### src/rtl/vector_exec_sequencer_pkg.sv
// Shared definitions for the vector execution sequencer.
//   - opcode width and opcode class encodings (opcode bits [4:3])
//   - sequencer state enumeration
//   - helper to extract the class field from an opcode
`timescale 1ns/1ps
package vector_exec_sequencer_pkg;

  localparam int OPCODE_W = 5;

  localparam logic [1:0] CLASS_INT   = 2'b00;
  localparam logic [1:0] CLASS_FIXED = 2'b01;
  localparam logic [1:0] CLASS_VEC   = 2'b10;
  localparam logic [1:0] CLASS_RSVD  = 2'b11;

  typedef enum logic [1:0] {
    S_IDLE = 2'd0,
    S_RUN  = 2'd1,
    S_DONE = 2'd2
  } state_e;

  // Class field lives in the two most significant opcode bits.
  function automatic logic [1:0] op_class(input logic [OPCODE_W-1:0] op);
    return op[OPCODE_W-1 -: 2];
  endfunction

endpackage

### src/rtl/vector_exec_sequencer.sv
// Vector execution sequencer.
// Accepts one instruction (opcode + two packed lane operands), then steps a
// shared external combinational ALU across the lanes one per cycle and
// presents the packed result with a valid/ready handshake.
//
// Ports
//   clk, rst                 clock, synchronous active-high reset
//   in_valid/in_ready        instruction handshake
//   in_opcode                5-bit opcode, bits [4:3] = class
//   in_a, in_b               packed operands, lane i at [i*DATA_WIDTH +: DATA_WIDTH]
//   alu_a, alu_b, alu_opcode operands/opcode driven to the external ALU (0 outside RUN)
//   alu_result               combinational ALU result
//   out_valid/out_ready      result handshake
//   out_result               packed result, same lane layout as in_a
//   out_err                  reserved opcode class flag, qualified by out_valid
//   busy                     high while in RUN or DONE
`timescale 1ns/1ps
module vector_exec_sequencer
  import vector_exec_sequencer_pkg::*;
#(
  parameter int DATA_WIDTH = 16,
  parameter int NUM_LANES  = 4
) (
  input  logic                            clk,
  input  logic                            rst,
  input  logic                            in_valid,
  output logic                            in_ready,
  input  logic [OPCODE_W-1:0]             in_opcode,
  input  logic [NUM_LANES*DATA_WIDTH-1:0] in_a,
  input  logic [NUM_LANES*DATA_WIDTH-1:0] in_b,
  output logic [DATA_WIDTH-1:0]           alu_a,
  output logic [DATA_WIDTH-1:0]           alu_b,
  output logic [OPCODE_W-1:0]             alu_opcode,
  input  logic [DATA_WIDTH-1:0]           alu_result,
  output logic                            out_valid,
  input  logic                            out_ready,
  output logic [NUM_LANES*DATA_WIDTH-1:0] out_result,
  output logic                            out_err,
  output logic                            busy
);

  localparam int CW = $clog2(NUM_LANES);
  localparam int VW = NUM_LANES * DATA_WIDTH;
  localparam logic [CW-1:0] LAST_VEC = CW'(NUM_LANES - 1);

  state_e              state_q, state_d;
  logic [CW-1:0]       cnt_q, cnt_d;
  logic [OPCODE_W-1:0] op_q, op_d;
  logic [VW-1:0]       a_q, a_d;
  logic [VW-1:0]       b_q, b_d;
  logic [VW-1:0]       result_q, result_d;
  logic                err_q, err_d;

  logic [DATA_WIDTH-1:0] lane_a, lane_b;
  logic [CW-1:0]         last_lane;

  // Operand lane selected by the counter; a compare-per-lane mux avoids a
  // variable-width index multiply.
  always_comb begin
    lane_a = '0;
    lane_b = '0;
    for (int i = 0; i < NUM_LANES; i++) begin
      if (cnt_q == CW'(i)) begin
        lane_a = a_q[i*DATA_WIDTH +: DATA_WIDTH];
        lane_b = b_q[i*DATA_WIDTH +: DATA_WIDTH];
      end
    end
  end

  // Scalar classes only ever touch lane 0.
  assign last_lane = (op_class(op_q) == CLASS_VEC) ? LAST_VEC : '0;

  // NOTE: every signal written here gets a default first so no path through
  // the case statement leaves one unassigned, which would infer a latch.
  always_comb begin
    state_d    = state_q;
    cnt_d      = cnt_q;
    op_d       = op_q;
    a_d        = a_q;
    b_d        = b_q;
    result_d   = result_q;
    err_d      = err_q;
    alu_a      = '0;
    alu_b      = '0;
    alu_opcode = '0;

    case (state_q)
      S_IDLE: begin
        if (in_valid) begin
          op_d     = in_opcode;
          a_d      = in_a;
          b_d      = in_b;
          result_d = '0;
          cnt_d    = '0;
          err_d    = 1'b0;
          state_d  = S_RUN;
        end
      end

      S_RUN: begin
        alu_a      = lane_a;
        alu_b      = lane_b;
        alu_opcode = op_q;
        if (op_class(op_q) == CLASS_RSVD) begin
          // Reserved class: flag it and finish without capturing the ALU.
          err_d   = 1'b1;
          state_d = S_DONE;
        end else begin
          for (int i = 0; i < NUM_LANES; i++) begin
            if (cnt_q == CW'(i)) result_d[i*DATA_WIDTH +: DATA_WIDTH] = alu_result;
          end
          if (cnt_q == last_lane) state_d = S_DONE;
          else                    cnt_d   = cnt_q + 1'b1;
        end
      end

      S_DONE: begin
        if (out_ready) state_d = S_IDLE;
      end

      default: state_d = S_IDLE;
    endcase
  end

  // NOTE: sequential state uses non-blocking assignments so every register
  // samples the pre-edge value of every other register.
  always_ff @(posedge clk) begin
    if (rst) begin
      // Latched operands are cleared too, so an aborted instruction leaves
      // nothing behind.
      state_q  <= S_IDLE;
      cnt_q    <= '0;
      op_q     <= '0;
      a_q      <= '0;
      b_q      <= '0;
      result_q <= '0;
      err_q    <= 1'b0;
    end else begin
      state_q  <= state_d;
      cnt_q    <= cnt_d;
      op_q     <= op_d;
      a_q      <= a_d;
      b_q      <= b_d;
      result_q <= result_d;
      err_q    <= err_d;
    end
  end

  assign in_ready   = (state_q == S_IDLE);
  assign out_valid  = (state_q == S_DONE);
  assign busy       = (state_q == S_RUN) || (state_q == S_DONE);
  assign out_result = result_q;
  assign out_err    = err_q;

endmodule

### config.mk
export PLATFORM = ihp-sg13g2
export DESIGN_NAME = vector_exec_sequencer
export DESIGN_NICKNAME = d
export VERILOG_FILES = /design/src/rtl/vector_exec_sequencer_pkg.sv /design/src/rtl/vector_exec_sequencer.sv
export SDC_FILE = /design/constraint.sdc
export NUM_CORES = 1
export LEC_CHECK = 0
export BUFFER_PORTS_ARGS = -buffer_cell sg13g2_buf_1
export CAP_MARGIN = 10
export CORE_ASPECT_RATIO = 0.8
export CORE_MARGIN = 22
export CORE_UTILIZATION = 55
export CTS_CLUSTER_SIZE = 7
export DETAILED_ROUTE_END_ITERATION = 8
export GPL_TIMING_DRIVEN = 0
export HOLD_SLACK_MARGIN = 0.06
export PLACE_DENSITY = 0.82
export SYNTH_ARGS = -nofsm -noshare
export SYNTH_HDL_FRONTEND = slang
export SYNTH_SLANG_ARGS = --single-unit
### constraint.sdc
create_clock -name clk -period 3.4 [get_ports clk]
set_clock_uncertainty 0.2 [all_clocks]
set_input_delay 0.17 -clock clk [delete_from_list [all_inputs] [get_ports clk]]
set_output_delay 0.17 -clock clk [all_outputs]
set_load 0.05 [all_outputs]
Word-level counts from Yosys, hierarchy flattened
Index checks and enable logic that the tools add are counted.
Widths: inputs -> output; s select.
{"block": "totals", "mem_bits_ro": 0, "elab_cells": 72, "ff_bits": 202, "latch_bits": 0, "mem_bits_rw": 0, "in_bits": 153, "output_inout_bits": 105, "memories": 0}
{"block": "op_classes", "n_div": 0, "addsub": 1, "n_bitwise": 0, "n_lt_le_gt_ge": 0, "reduce_logical": 12, "eq_ne": 18, "n_shift": 0, "n_mux": 31, "mul": 0}
{"op": "$mux 16", "count": 14}
{"op": "$mux 64", "count": 2}
{"op": "$pmux 64 s2", "count": 1}
{"op": "$reduce_and 4->1", "count": 5}
{"op": "$mux 2", "count": 8}
{"op": "$ne 2x2->1 const B", "count": 8}
{"op": "$eq 2x2->1 const B", "count": 5}
{"op": "$pmux 2 s3", "count": 1}
{"op": "$reduce_and 3->1", "count": 2}
{"op": "$mux 5", "count": 1}
{"op": "$eq 2x1->1 const B", "count": 2}
{"op": "$logic_not 2->1", "count": 2}
{"op": "$pmux 2 s2", "count": 1}
{"op": "$ne 3x3->1 const B", "count": 1}
{"op": "$add 2x1->2 const B", "count": 1}
{"op": "$eq 2x2->1", "count": 1}
{"op": "$mux 1", "count": 2}
{"op": "$ne 2x1->1 const B", "count": 1}
{"op": "$pmux 1 s2", "count": 1}
{"op": "$reduce_and 2->1", "count": 1}
{"op": "$reduce_bool 2->1", "count": 1}
{"op": "$logic_or 1x1->1", "count": 1}

Logic depth before layout (Yosys ltp)
Gate-level depths: netlist of the first run.
{"block": "logic_depth", "depth_word": 6, "mapped_depth": 7, "ltp_nobuf": 4}

Worst setup path after synthesis of the first run
Ideal clock, no wire load.
{"block": "synth_timing", "path_kind": "register -> output", "startpoint": "reg cnt_q[0]", "endpoint": "out alu_a[0]", "required_time_ns": 3.030, "setup_slack_ns": 2.075, "stages_incl_launch_ff": 5, "arrival_time_ns": 0.955, "path_buffers": 2, "path_cell_list": "dfrbpq_1 -> buf_16 -> buf_2 -> mux4_1 -> and2_1"}
{"block": "synth_between", "elab_chain_cells": 6, "word_cells_on_any_way": 9, "cone_classes": "eq/ne: 3; mux: 5; reduce/logical: 1"}
{"element": "start: declaration", "line": "vector_exec_sequencer.sv:47", "rtl": "logic [CW-1:0] cnt_q, cnt_d;"}
{"element": "start signal: assignment", "line": "vector_exec_sequencer.sv:140", "rtl": "cnt_q <= cnt_d;"}
{"element": "$logic_not 2->1", "line": "vector_exec_sequencer.sv:63", "rtl": "if (cnt_q == CW'(i)) begin"}
{"element": "$mux 16 (3 in a row)", "line": "vector_exec_sequencer.sv:63"}
{"element": "$mux 16 (*)", "line": "vector_exec_sequencer.sv:63"}
{"element": "$mux 16 (*)", "line": "vector_exec_sequencer.sv:87", "rtl": "case (state_q)"}
{"element": "end: declaration", "line": "vector_exec_sequencer.sv:31", "rtl": "output logic [DATA_WIDTH-1:0] alu_a,"}
Every way passes the cells marked *; elsewhere a longest branch is shown, timed or not.

Worst setup path in the final report of the first run
{"block": "layout_timing", "startpoint": "reg cnt_q[0]", "endpoint": "out alu_b[14]"}
{"block": "layout_between", "elab_chain_cells": 6, "word_cells_on_any_way": 9, "cone_classes": "eq/ne: 3; mux: 5; reduce/logical: 1"}
{"element": "$logic_not 2->1", "line": "vector_exec_sequencer.sv:63"}
{"element": "$mux 16 (3 in a row)", "line": "vector_exec_sequencer.sv:63"}
{"element": "$mux 16 (*)", "line": "vector_exec_sequencer.sv:63"}
{"element": "$mux 16 (*)", "line": "vector_exec_sequencer.sv:87"}
{"element": "end: declaration", "line": "vector_exec_sequencer.sv:32", "rtl": "output logic [DATA_WIDTH-1:0] alu_b,"}
Marks and branches as above.

==> out/results.ini, run 1 <==
[setup_path]
crit_path_top_delay_cell=buf_1
cp-end-kind=output pin
cpPeakStageDelay_ns=0.43
crit_top_cell=buf_1
cp.arrival_ns=2.10
crit_chain=buf_16 > buf_1 > buf_2 > buf_1 > mux4_1 > and2_1 > buf_1
cp-start-kind=flip-flop
cp_max_fo=8
reg2reg_depth=10
rr_endpoint=out_result[54]
critPathTopFamily=buffers and inverters
reg2reg_slack_ns=1.45
worstSetupPathType=flip-flop to output pin
cp.required_ns=3.03
cp_num_buf_inv=5
r2r_start=cnt_q[0]

[power]
leakage_uw=0.594
p_per_area_nw_per_um2=248
ir_drop_mv=5.72

[floorplan]
num_io_pins=258
die_area_um2=50300
n_tap_cell=0
die_x_um=245
die_height_um=205
start_util_pct=55.9
rows=42
core_area_um2=31900

[grt]
grt_usage_pct=15.2
grt_antenna_before_repair=0
grt_pass1_wl_um=86800
grt_pass1_vias=10900
grt_overflow=0
grt_max_degree=11

[final_layout]
final_cells=1749
final_cell_area_um2=26000
drive_gt1_share_pct=6.23
num-nets-final=1900
fillers=1117
final_cell_mix=buf_1, nand2_1, dfrbpq_1, tiehi, a21oi_1
area_delta_synth_final_pct=45.7
final_util_pct=81.4
diodes=0
final_common_cell=buf_1

[place]
placedCellCount=1553
placed_cell_area_um2=21800
hpwl_um=40300
gp_congestion=0.602
portBuffers=256

[job]
max_cap_viol_count=0

[synth]
synth_cells=1005
yosys_warnings=1
yosysSeqAreaShare_pct=55.5
synth.ff_latch_count=202
syn_avg_cell_area_um2=17.7
synth_area_um2=17800
ys_types=29

[cts]
postCtsSetupBuffers=0
clock-sinks=202
cts_made_buffers=38
cts_tree=done
clk_latency_ns=0.29
htree_levels=3
clkTransAtPathRegs_ns=0.03
cts_root_buffer=buf_8
cts_resized=0
max-clock-path-buffers=3

[worst_hold_path]
whs_path_depth=2
min_from=b_q[25]
hold_path_end=b_q[25]
hold_path_class=flip-flop to flip-flop

[timing]
rsz0062_at_grt=false
setup_violations=0
hold_viol=0
slew_violations=0
fmax_ghz=0.404
fin_crit_ns=2.47
fin_crit_sh_pct=72.7
slew_headroom_pct=79.5
worst_pin_slew_ns=0.515
drv_fanout=0
totalNegativeSetupSlack_ns=0

[status]
status=complete, no violations

[routing]
wirelength_um=59700
dr.pass1.iters=4
drc=0
wl_metal4_um=5840
metal2_length_um=28700
route.metal3.wl_um=25100
wl_per_cell_um=34.2
drt-initial-drc-count=1065
ant_nets=0
via_per_inst=6.30
vias=11000

[worst max path at each step]
stage,cells after the start,startpoint,to,slack [ns]
after floorplan,4,cnt_q[0],alu_a[0],2.07
after global placement,6,state_q[0],alu_a[12],1.79
after detailed placement,7,cnt_q[0],alu_a[12],1.23
after CTS,7,cnt_q[0],alu_a[12],0.92
after global routing,7,cnt_q[0],alu_b[12],0.84
final,7,cnt_q[0],alu_b[14],0.93
[worst register-to-register path, delay by kind of cell (launching register included)]
kind	cells	stage delay [ns]
flip-flops	1	0.20
AND/OR/NAND/NOR	2	0.37
AO/OA/AOI/OAI	2	0.20
buffers and inverters	6	0.85
[kinds of logic (layout without fill, tap and decap cells)]
logic type | count (synthesis) | count (layout) | share of synthesized area, %
mux | 32 | 32 | 6.84
other cells | 1 | 202 | 0.0407
simple gates | 396 | 396 | 18.1
compound gates | 271 | 271 | 13.9
buf+inv | 103 | 646 | 5.58
flops | 202 | 202 | 55.5
[stage by stage]
stage	hold slack [ns]	setup slack [ns]	total power (uW)
2_1_floorplan	0.0758	2.07	3740
3_3_place_gp	0.0854	1.79	3900
3_5_place_dp	0.0896	1.23	3960
4_1_cts	0.0961	0.922	6360
5_1_grt	0.112	0.836	6560
6_report	0.0990	0.928	6440
[sequential cells by signal, indices dropped and copies added (netlist names)]
signal      count
a_q            64
out_result     64
out_err         1
state_q         2
b_q            64
cnt_q           2
op_q            5
[layer usage]
layer,GRT usage (%),part of all wire [%]
Metal2,38.4,48
Metal4,2.28,9.8
Metal3,22.5,42
Metal5,0,0.11
[cell type report]
cell class	instances	area, um^2	share of cell area, %
buffer	100	980	3.77
tie	202	1470	5.64
timing repair buffer	501	5020	19.3
clock buffer	41	1660	6.40
clock inverter	1	5.44	0.0210
sequential	202	9900	38.1
inverter	3	16.3	0.0629
multi-input combinational	699	6940	26.7
[synthesized netlist by cell type]
cell | count | area [um^2]
a22oi_1 | 1 | 10.8
nor2_2 | 4 | 43.5
nand3_1 | 3 | 27.2
buf_16 | 1 | 45.4
buf_8 | 4 | 94.3
nand2_1 | 267 | 1940
tiehi | 1 | 7.26
nand3b_1 | 2 | 25.4
a21oi_2 | 1 | 14.5
or2_1 | 2 | 18.1
inv_1 | 3 | 16.3
nor3_1 | 1 | 9.07
o21ai_1 | 65 | 590
a21oi_1 | 200 | 1810
dfrbpq_1 | 202 | 9900
buf_1 | 39 | 283
a21o_1 | 3 | 38.1
a221oi_1 | 1 | 14.5
and3_1 | 1 | 12.7
and2_1 | 39 | 354
buf_4 | 9 | 131
nor2b_1 | 1 | 9.07
nor2_1 | 6 | 43.5
nand2b_1 | 4 | 36.3
and3_2 | 1 | 12.7
nand4_1 | 64 | 697
mux4_1 | 32 | 1220
buf_2 | 47 | 426
nand2_2 | 1 | 10.9
[repair_timing]
action | 4_1_cts | 5_1_grt
setup endpoints to repair | 0 | 0
hold buffers | 152 | 0
hold endpoints to repair | 200 | 0
[power breakdown]
group / internal [uW] / switching (uW) / total (uW)
combinational: 276 / 410 / 686
sequential: 3370 / 49.8 / 3420
clock: 1560 / 779 / 2340
total: 5200 / 1240 / 6440
(Power assumes the default switching activity.)
==> run 2: changes to the inputs <==
Settings changed: ABC_AREA from default to 1, CORE_UTILIZATION 55 to 49, PLACE_DENSITY 0.82 to 0.77.
Clock period 3.4 ns to 2.2 ns, I/O delays scaled along.
==> out/results.ini, run 2 <==
[routing]
vias=10500  ; was 11,000
wirelength_um=55400  ; was 59,700 um
via_per_inst=5.62  ; was 6.30
dr.pass1.iters=5  ; was 4
drt-initial-drc-count=739  ; was 1,065
drc=0  ; unchanged
wl_per_cell_um=29.8  ; was 34.2 um
ant_nets=0  ; unchanged

[grt]
grt_pass1_wl_um=81300  ; was 86,800 um
grt_overflow=0  ; unchanged
grt_pass1_vias=10800  ; was 10,900
grt_max_degree=9  ; was 11
grt_antenna_before_repair=0  ; unchanged
grt_usage_pct=13.1  ; was 15.2%

[job]
max_cap_viol_count=0  ; unchanged

[setup_path]
cp_max_fo=8  ; unchanged
cp.required_ns=1.89  ; was 3.03 ns
crit_top_cell=buf_1  ; unchanged
worstSetupPathType=flip-flop to output pin  ; unchanged
cp-end-kind=output pin  ; unchanged
cpPeakStageDelay_ns=0.26  ; was 0.43 ns
cp-start-kind=flip-flop  ; unchanged
crit_path_top_delay_cell=buf_1  ; unchanged
cp.arrival_ns=1.79  ; was 2.10 ns
crit_chain=inv_2 > nand2_2 > buf_1 > buf_1 > buf_1 > buf_1 > a21oi_1 > buf_1  ; was buf_16 > buf_1 > buf_2 > buf_1 > mux4_1 > and2_1 > buf_1

[cts]
max-clock-path-buffers=3  ; unchanged
cts_root_buffer=buf_8  ; unchanged
postCtsSetupBuffers=0  ; unchanged
cts_made_buffers=38  ; unchanged
clk_latency_ns=0.29  ; about the same
clkTransAtPathRegs_ns=0.02  ; was 0.03 ns
clock-sinks=202  ; unchanged
cts_tree=done  ; unchanged
htree_levels=3  ; unchanged

[place]
placedCellCount=1665  ; was 1,553
placed_cell_area_um2=21800  ; about the same
portBuffers=257  ; was 256
gp_congestion=0.588  ; was 0.602
hpwl_um=40400  ; was 40,300 um

[final_layout]
num-nets-final=2010  ; was 1,900
fillers=1603  ; was 1,117
final_cell_mix=buf_1, dfrbpq_1, tiehi  ; was buf_1, nand2_1, dfrbpq_1, tiehi, a21oi_1
seqCellArea_um2=9900  ; unchanged
final_common_cell=buf_1  ; unchanged
area_delta_synth_final_pct=45.3  ; was 45.7%
multi_input_area_um2=6210  ; was 6940 um^2
final_cells=1859  ; was 1,749
drive_gt1_share_pct=9.36  ; was 6.23%
final_cell_area_um2=26000  ; about the same
diodes=0  ; unchanged

[status]
status=complete, no violations  ; unchanged

[power]
p_int_uw=8800  ; was 5200 uW
p_seq_share_pct=49.7  ; was 53.1%
switching_share_pct=24.5  ; was 19.2%
ir_drop_mv=12.4  ; was 5.72 mV
comb_power_share_pct=19.4  ; was 10.6%
leakage_uw=0.853  ; was 0.594 uW
p_per_area_nw_per_um2=449  ; was 248 nW/um^2
pwr-share-clk_pct=30.9  ; was 36.3%
switchingPower_uw=2850  ; was 1240 uW

[timing]
worst_pin_slew_ns=0.281  ; was 0.515 ns
fmax_ghz=0.475
setup_violations=0  ; unchanged
slew_headroom_pct=88.8  ; was 79.5%
rsz0062_at_grt=false  ; unchanged
slew_violations=0  ; unchanged
fin_crit_ns=2.10
totalNegativeSetupSlack_ns=0  ; unchanged
fin_crit_sh_pct=95.6
hold_viol=0  ; unchanged
drv_fanout=0  ; unchanged

[synth]
yosysSeqAreaShare_pct=55.4  ; was 55.5%
synth-main-ff-cell=dfrbpq_1  ; unchanged
synth.most_common_cell=dfrbpq_1  ; was nand2_1
ys_types=20  ; was 29
syn_avg_cell_area_um2=15.9  ; was 17.7 um^2
synth.top_cell.area_share_pct=55.4  ; was 55.5%
synth_area_um2=17900  ; was 17,800 um^2
synth.ff_latch_count=202  ; unchanged
yosys-top-cells-area=dfrbpq_1, a21oi_1, o21ai_1  ; was dfrbpq_1, nand2_1, a21oi_1
yosys_warnings=1  ; unchanged
synth_cells=1122  ; was 1,005
synthTopCellsByCount=dfrbpq_1, a21oi_1, inv_1, o21ai_1, nand2_1  ; was nand2_1, dfrbpq_1, a21oi_1, o21ai_1, nand4_1
synth_top_area_cell=dfrbpq_1  ; unchanged

[floorplan]
rows=45  ; was 42
n_tap_cell=0  ; unchanged
core_area_um2=36300  ; was 31,900 um^2
die_x_um=258  ; was 245 um
die_area_um2=55300  ; was 50,300 um^2
die_height_um=215  ; was 205 um
start_util_pct=49.3  ; was 55.9%
num_io_pins=258  ; unchanged

[worst_hold_path]
hold_path_class=flip-flop to flip-flop  ; unchanged

==> run 2: cell types whose count changed after synthesis, moves of 63 or more <==
cell / delta
nand4_1: -64
nor2_2: +80
nand2_1: -174
inv_1: +135
nand3_1: +66
a22oi_1: +63
o21ai_1: +71
==> run 2: kinds of logic (layout without fill, tap and decap cells) <==
| group | Yosys count | in the layout | share of synthesized area, % |
|---|---|---|---|
| AOI/OAI and AO/OA | 368 | 368 | 19.3 |
| and+or+nand+nor | 316 | 316 | 15.4 |
| buffers and inverters | 235 | 771 | 9.84 |
| DFF | 202 | 202 | 55.4 |
| other | 1 | 202 | 0.0406 |
==> run 2: power groups by stage <==
stage | combinational, uW | sequential, uW | clock, uW
floorplan | 1080 | 6090 | 0
CTS | 2210 | 5780 | 3590
detailed placement | 2020 | 5820 | 0
finish | 2260 | 5790 | 3610
global placement | 1880 | 5800 | 0
global route | 2450 | 5820 | 3730
==> run 2: final timing paths <==
check	depth (start not counted)	endpoint	from	slack [ns]
setup / recovery	8	alu_b[14]	state_q[1]	0.1
setup reg to reg	13	out_result[5]	state_q[0]	0.24
hold / removal	2	a_q[52]	a_q[52]	0.09
hold reg to reg	2	a_q[52]	a_q[52]	0.09
==> run 2: area by class of cell <==
type | count | area share [%]
multi-input combinational | 684 | 23.9
inverter | 142 | 3.03
timing repair buffer | 494 | 19.1
sequential | 202 | 38.1
tie | 202 | 5.65
clock inverter | 1 | 0.0210
buffer | 93 | 3.74
clock buffer | 41 | 6.41
==> run 2: worst max-delay path: cells and delay by family (launching register included) <==
| kind | cells | cell delay, ns |
|---|---|---|
| AO/OA/AOI/OAI | 1 | 0.18 |
| buffers and inverters | 6 | 1.06 |
| flip-flops | 1 | 0.18 |
| AND/OR/NAND/NOR | 1 | 0.09 |
==> run 2: timing repair <==
item	4_1_cts	5_1_grt
hold buffers	152	0
endpoints found under the setup margin	0	2
gates resized for setup	0	2
hold endpoints to repair	200	0
==> run 2: per-stage QoR <==
step	total power, uW	worst slack (ns)	utilization [%]	hold WS [ns]
3_3_place_gp	7680	0.615	58.5	0.0758
3_5_place_dp	7840	0.246	60.2	0.0791
5_1_grt	12000	0.00622	71.6	0.0939
2_1_floorplan	7160	0.787	-	-0.0373
4_1_cts	11600	0.120	71.6	0.0660
6_report	11700	0.0967	71.6	0.0858
==> run 2: layer usage <==
layer	global-route usage (%)	wire (um)	up-vias
Metal1	-	-	5149
Metal2	31.5	27300	4826
Metal3	20.4	24200	470
Metal4	1.85	3710	11
Metal5	0.0565	107	-
==> run 3: changes to the inputs <==
Settings changed: BUFFER_PORTS_ARGS -buffer_cell sg13g2_buf_1 to default, CORE_UTILIZATION 49 to 56, DONT_BUFFER_PORTS from default to 1, SLEW_MARGIN from default to 20.
==> out/results.ini, run 3 (synthesis results as in run 2) <==
[floorplan]
die_area_um2=49700  ; was 55,300 um^2
die_x_um=244  ; was 258 um
num_io_pins=258  ; unchanged
start_util_pct=56.5  ; was 49.3%
core_area_um2=31600  ; was 36,300 um^2
die_height_um=204  ; was 215 um
rows=42  ; was 45
n_tap_cell=0  ; unchanged

[worst_hold_path]
hold_path_end=a_q[61]  ; was a_q[52]
hold_path_class=flip-flop to flip-flop  ; unchanged
min_from=a_q[61]  ; was a_q[52]
whs_path_depth=2  ; unchanged

[final_layout]
num-nets-final=1755  ; was 2,010
area_delta_synth_final_pct=35.2  ; was 45.3%
final_cell_mix=dfrbpq_1, tiehi, a21oi_1  ; was buf_1, dfrbpq_1, tiehi
fillers=1279  ; was 1,603
diodes=0  ; unchanged
drive_gt1_share_pct=11.1  ; was 9.36%
final_cell_area_um2=24200  ; was 26,000 um^2

[cts]
max-clock-path-buffers=3  ; unchanged
clk_latency_ns=0.28  ; was 0.29 ns
postCtsSetupBuffers=0  ; unchanged
cts_made_buffers=38  ; unchanged
cts_root_buffer=buf_8  ; unchanged
htree_levels=3  ; unchanged
clkTransAtPathRegs_ns=0.02  ; about the same
clock-sinks=202  ; unchanged
cts_tree=done  ; unchanged

[timing]
hold_viol=0  ; unchanged
slew_headroom_pct=78.5  ; was 88.8%
rsz0062_at_grt=true  ; was false
fin_crit_sh_pct=99.1  ; was 95.6%
worst_pin_slew_ns=0.540  ; was 0.281 ns
slew_violations=0  ; unchanged
whs_ns=0.0871  ; was 0.0858 ns
fin_crit_ns=2.18  ; was 2.10 ns
totalNegativeSetupSlack_ns=0  ; unchanged
setup_violations=0  ; unchanged
drv_fanout=0  ; unchanged
fmax_ghz=0.459  ; was 0.475 GHz

[setup_path]
cp_max_fo=8  ; unchanged
reg2reg_depth=13  ; unchanged
reg2reg_slack_ns=0.12  ; was 0.24 ns
cp.arrival_ns=1.87  ; was 1.79 ns
worstSetupPathType=flip-flop to output pin  ; unchanged
cp-start-kind=flip-flop  ; unchanged
r2r_start=state_q[0]  ; unchanged
rr_endpoint=out_result[57]  ; was out_result[5]
cp.required_ns=1.89  ; about the same
cp-end-kind=output pin  ; unchanged

[place]
placed_cell_area_um2=19900  ; was 21,800 um^2
gp_congestion=0.593  ; was 0.588
portBuffers=0  ; was 257
hpwl_um=39100  ; was 40,400 um

[routing]
wl_metal4_um=3740  ; was 3710 um
dr.pass1.iters=4  ; was 5
vias=9703  ; was 10,500
highest_layer=Metal5  ; unchanged
wirelength_um=52900  ; was 55,400 um
metal2_length_um=24800  ; was 27,300 um
via_per_inst=6.05  ; was 5.62
route.metal3.wl_um=24300  ; was 24,200 um
drc=0  ; unchanged
ant_nets=0  ; unchanged
drt-initial-drc-count=807  ; was 739
wl_per_cell_um=33.0  ; was 29.8 um

[grt]
grt_usage_pct=13.9  ; was 13.1%
grt_overflow=0  ; unchanged
grt_antenna_before_repair=0  ; unchanged
grt_pass1_wl_um=77000  ; was 81,300 um
grt_max_degree=9  ; unchanged
grt_pass1_vias=9756  ; was 10,800

[power]
p_per_area_nw_per_um2=476  ; was 449 nW/um^2
leakage_uw=0.671  ; was 0.853 uW
ir_drop_mv=7.34  ; was 12.4 mV

[job]
max_cap_viol_count=0  ; unchanged

[status]
status=complete, no violations  ; unchanged

-- run 3: layer usage --
| layer | global-route usage, % | vias to the layer above |
|---|---|---|
| Metal1 | - | 4639 |
| Metal2 | 32.6 | 4520 |
| Metal3 | 23.2 | 536 |
| Metal4 | 0.702 | 8 |
| Metal5 | 0.0915 | - |
-- run 3: worst max path at each step --
stage / to / startpoint
after CTS: out_result[30] / state_q[0]
after detailed placement: out_result[30] / state_q[0]
final: alu_b[6] / state_q[0]
after global placement: alu_b[2] / cnt_q[1]
after global routing: alu_a[6] / state_q[0]
after floorplan: out_result[53] / state_q[0]
-- run 3: layout make-up --
cell class,instances,area [um^2],area share (%)
plain buffers,93,971,4.02
multi-input cells,684,6230,25.8
inverters,142,787,3.26
repair buffers,239,3140,13.0
clock inverters,1,5.44,0.0225
tie cells,202,1470,6.07
clock buffers,41,1660,6.89
flip-flops and latches,202,9900,41.0
-- run 3: stage by stage --
stage	utilization [%]	setup slack, ns	cells	total power [uW]
final	76.4	0.0204	1604	11500
after global routing	76.4	-0.0534	1604	11800
after CTS	76.3	0.0145	1604	11400
after detailed placement	63.1	0.0347	1408	7670
after global placement	61.1	0.548	1323	7510
after floorplan	-	0.787	1323	7160
-- run 3: what timing repair did --
item,in CTS,in global routing
endpoints found under the setup margin,0,52
hold buffers,154,0
gates resized for setup,0,6
hold endpoints to repair,200,0
-- run 3: worst max-delay path: stages (launching register included) --
cell      delay (ns)
dfrbpq_1        0.21
nand2_2         0.15
buf_1           0.17
buf_1           0.24
buf_1           0.17
buf_1           0.17
a21oi_1         0.46
-- run 3: where the power goes --
part,internal [uW],switching (uW)
registers,5610,535
logic,677,1070
clock network,2410,1180
total,8700,2790
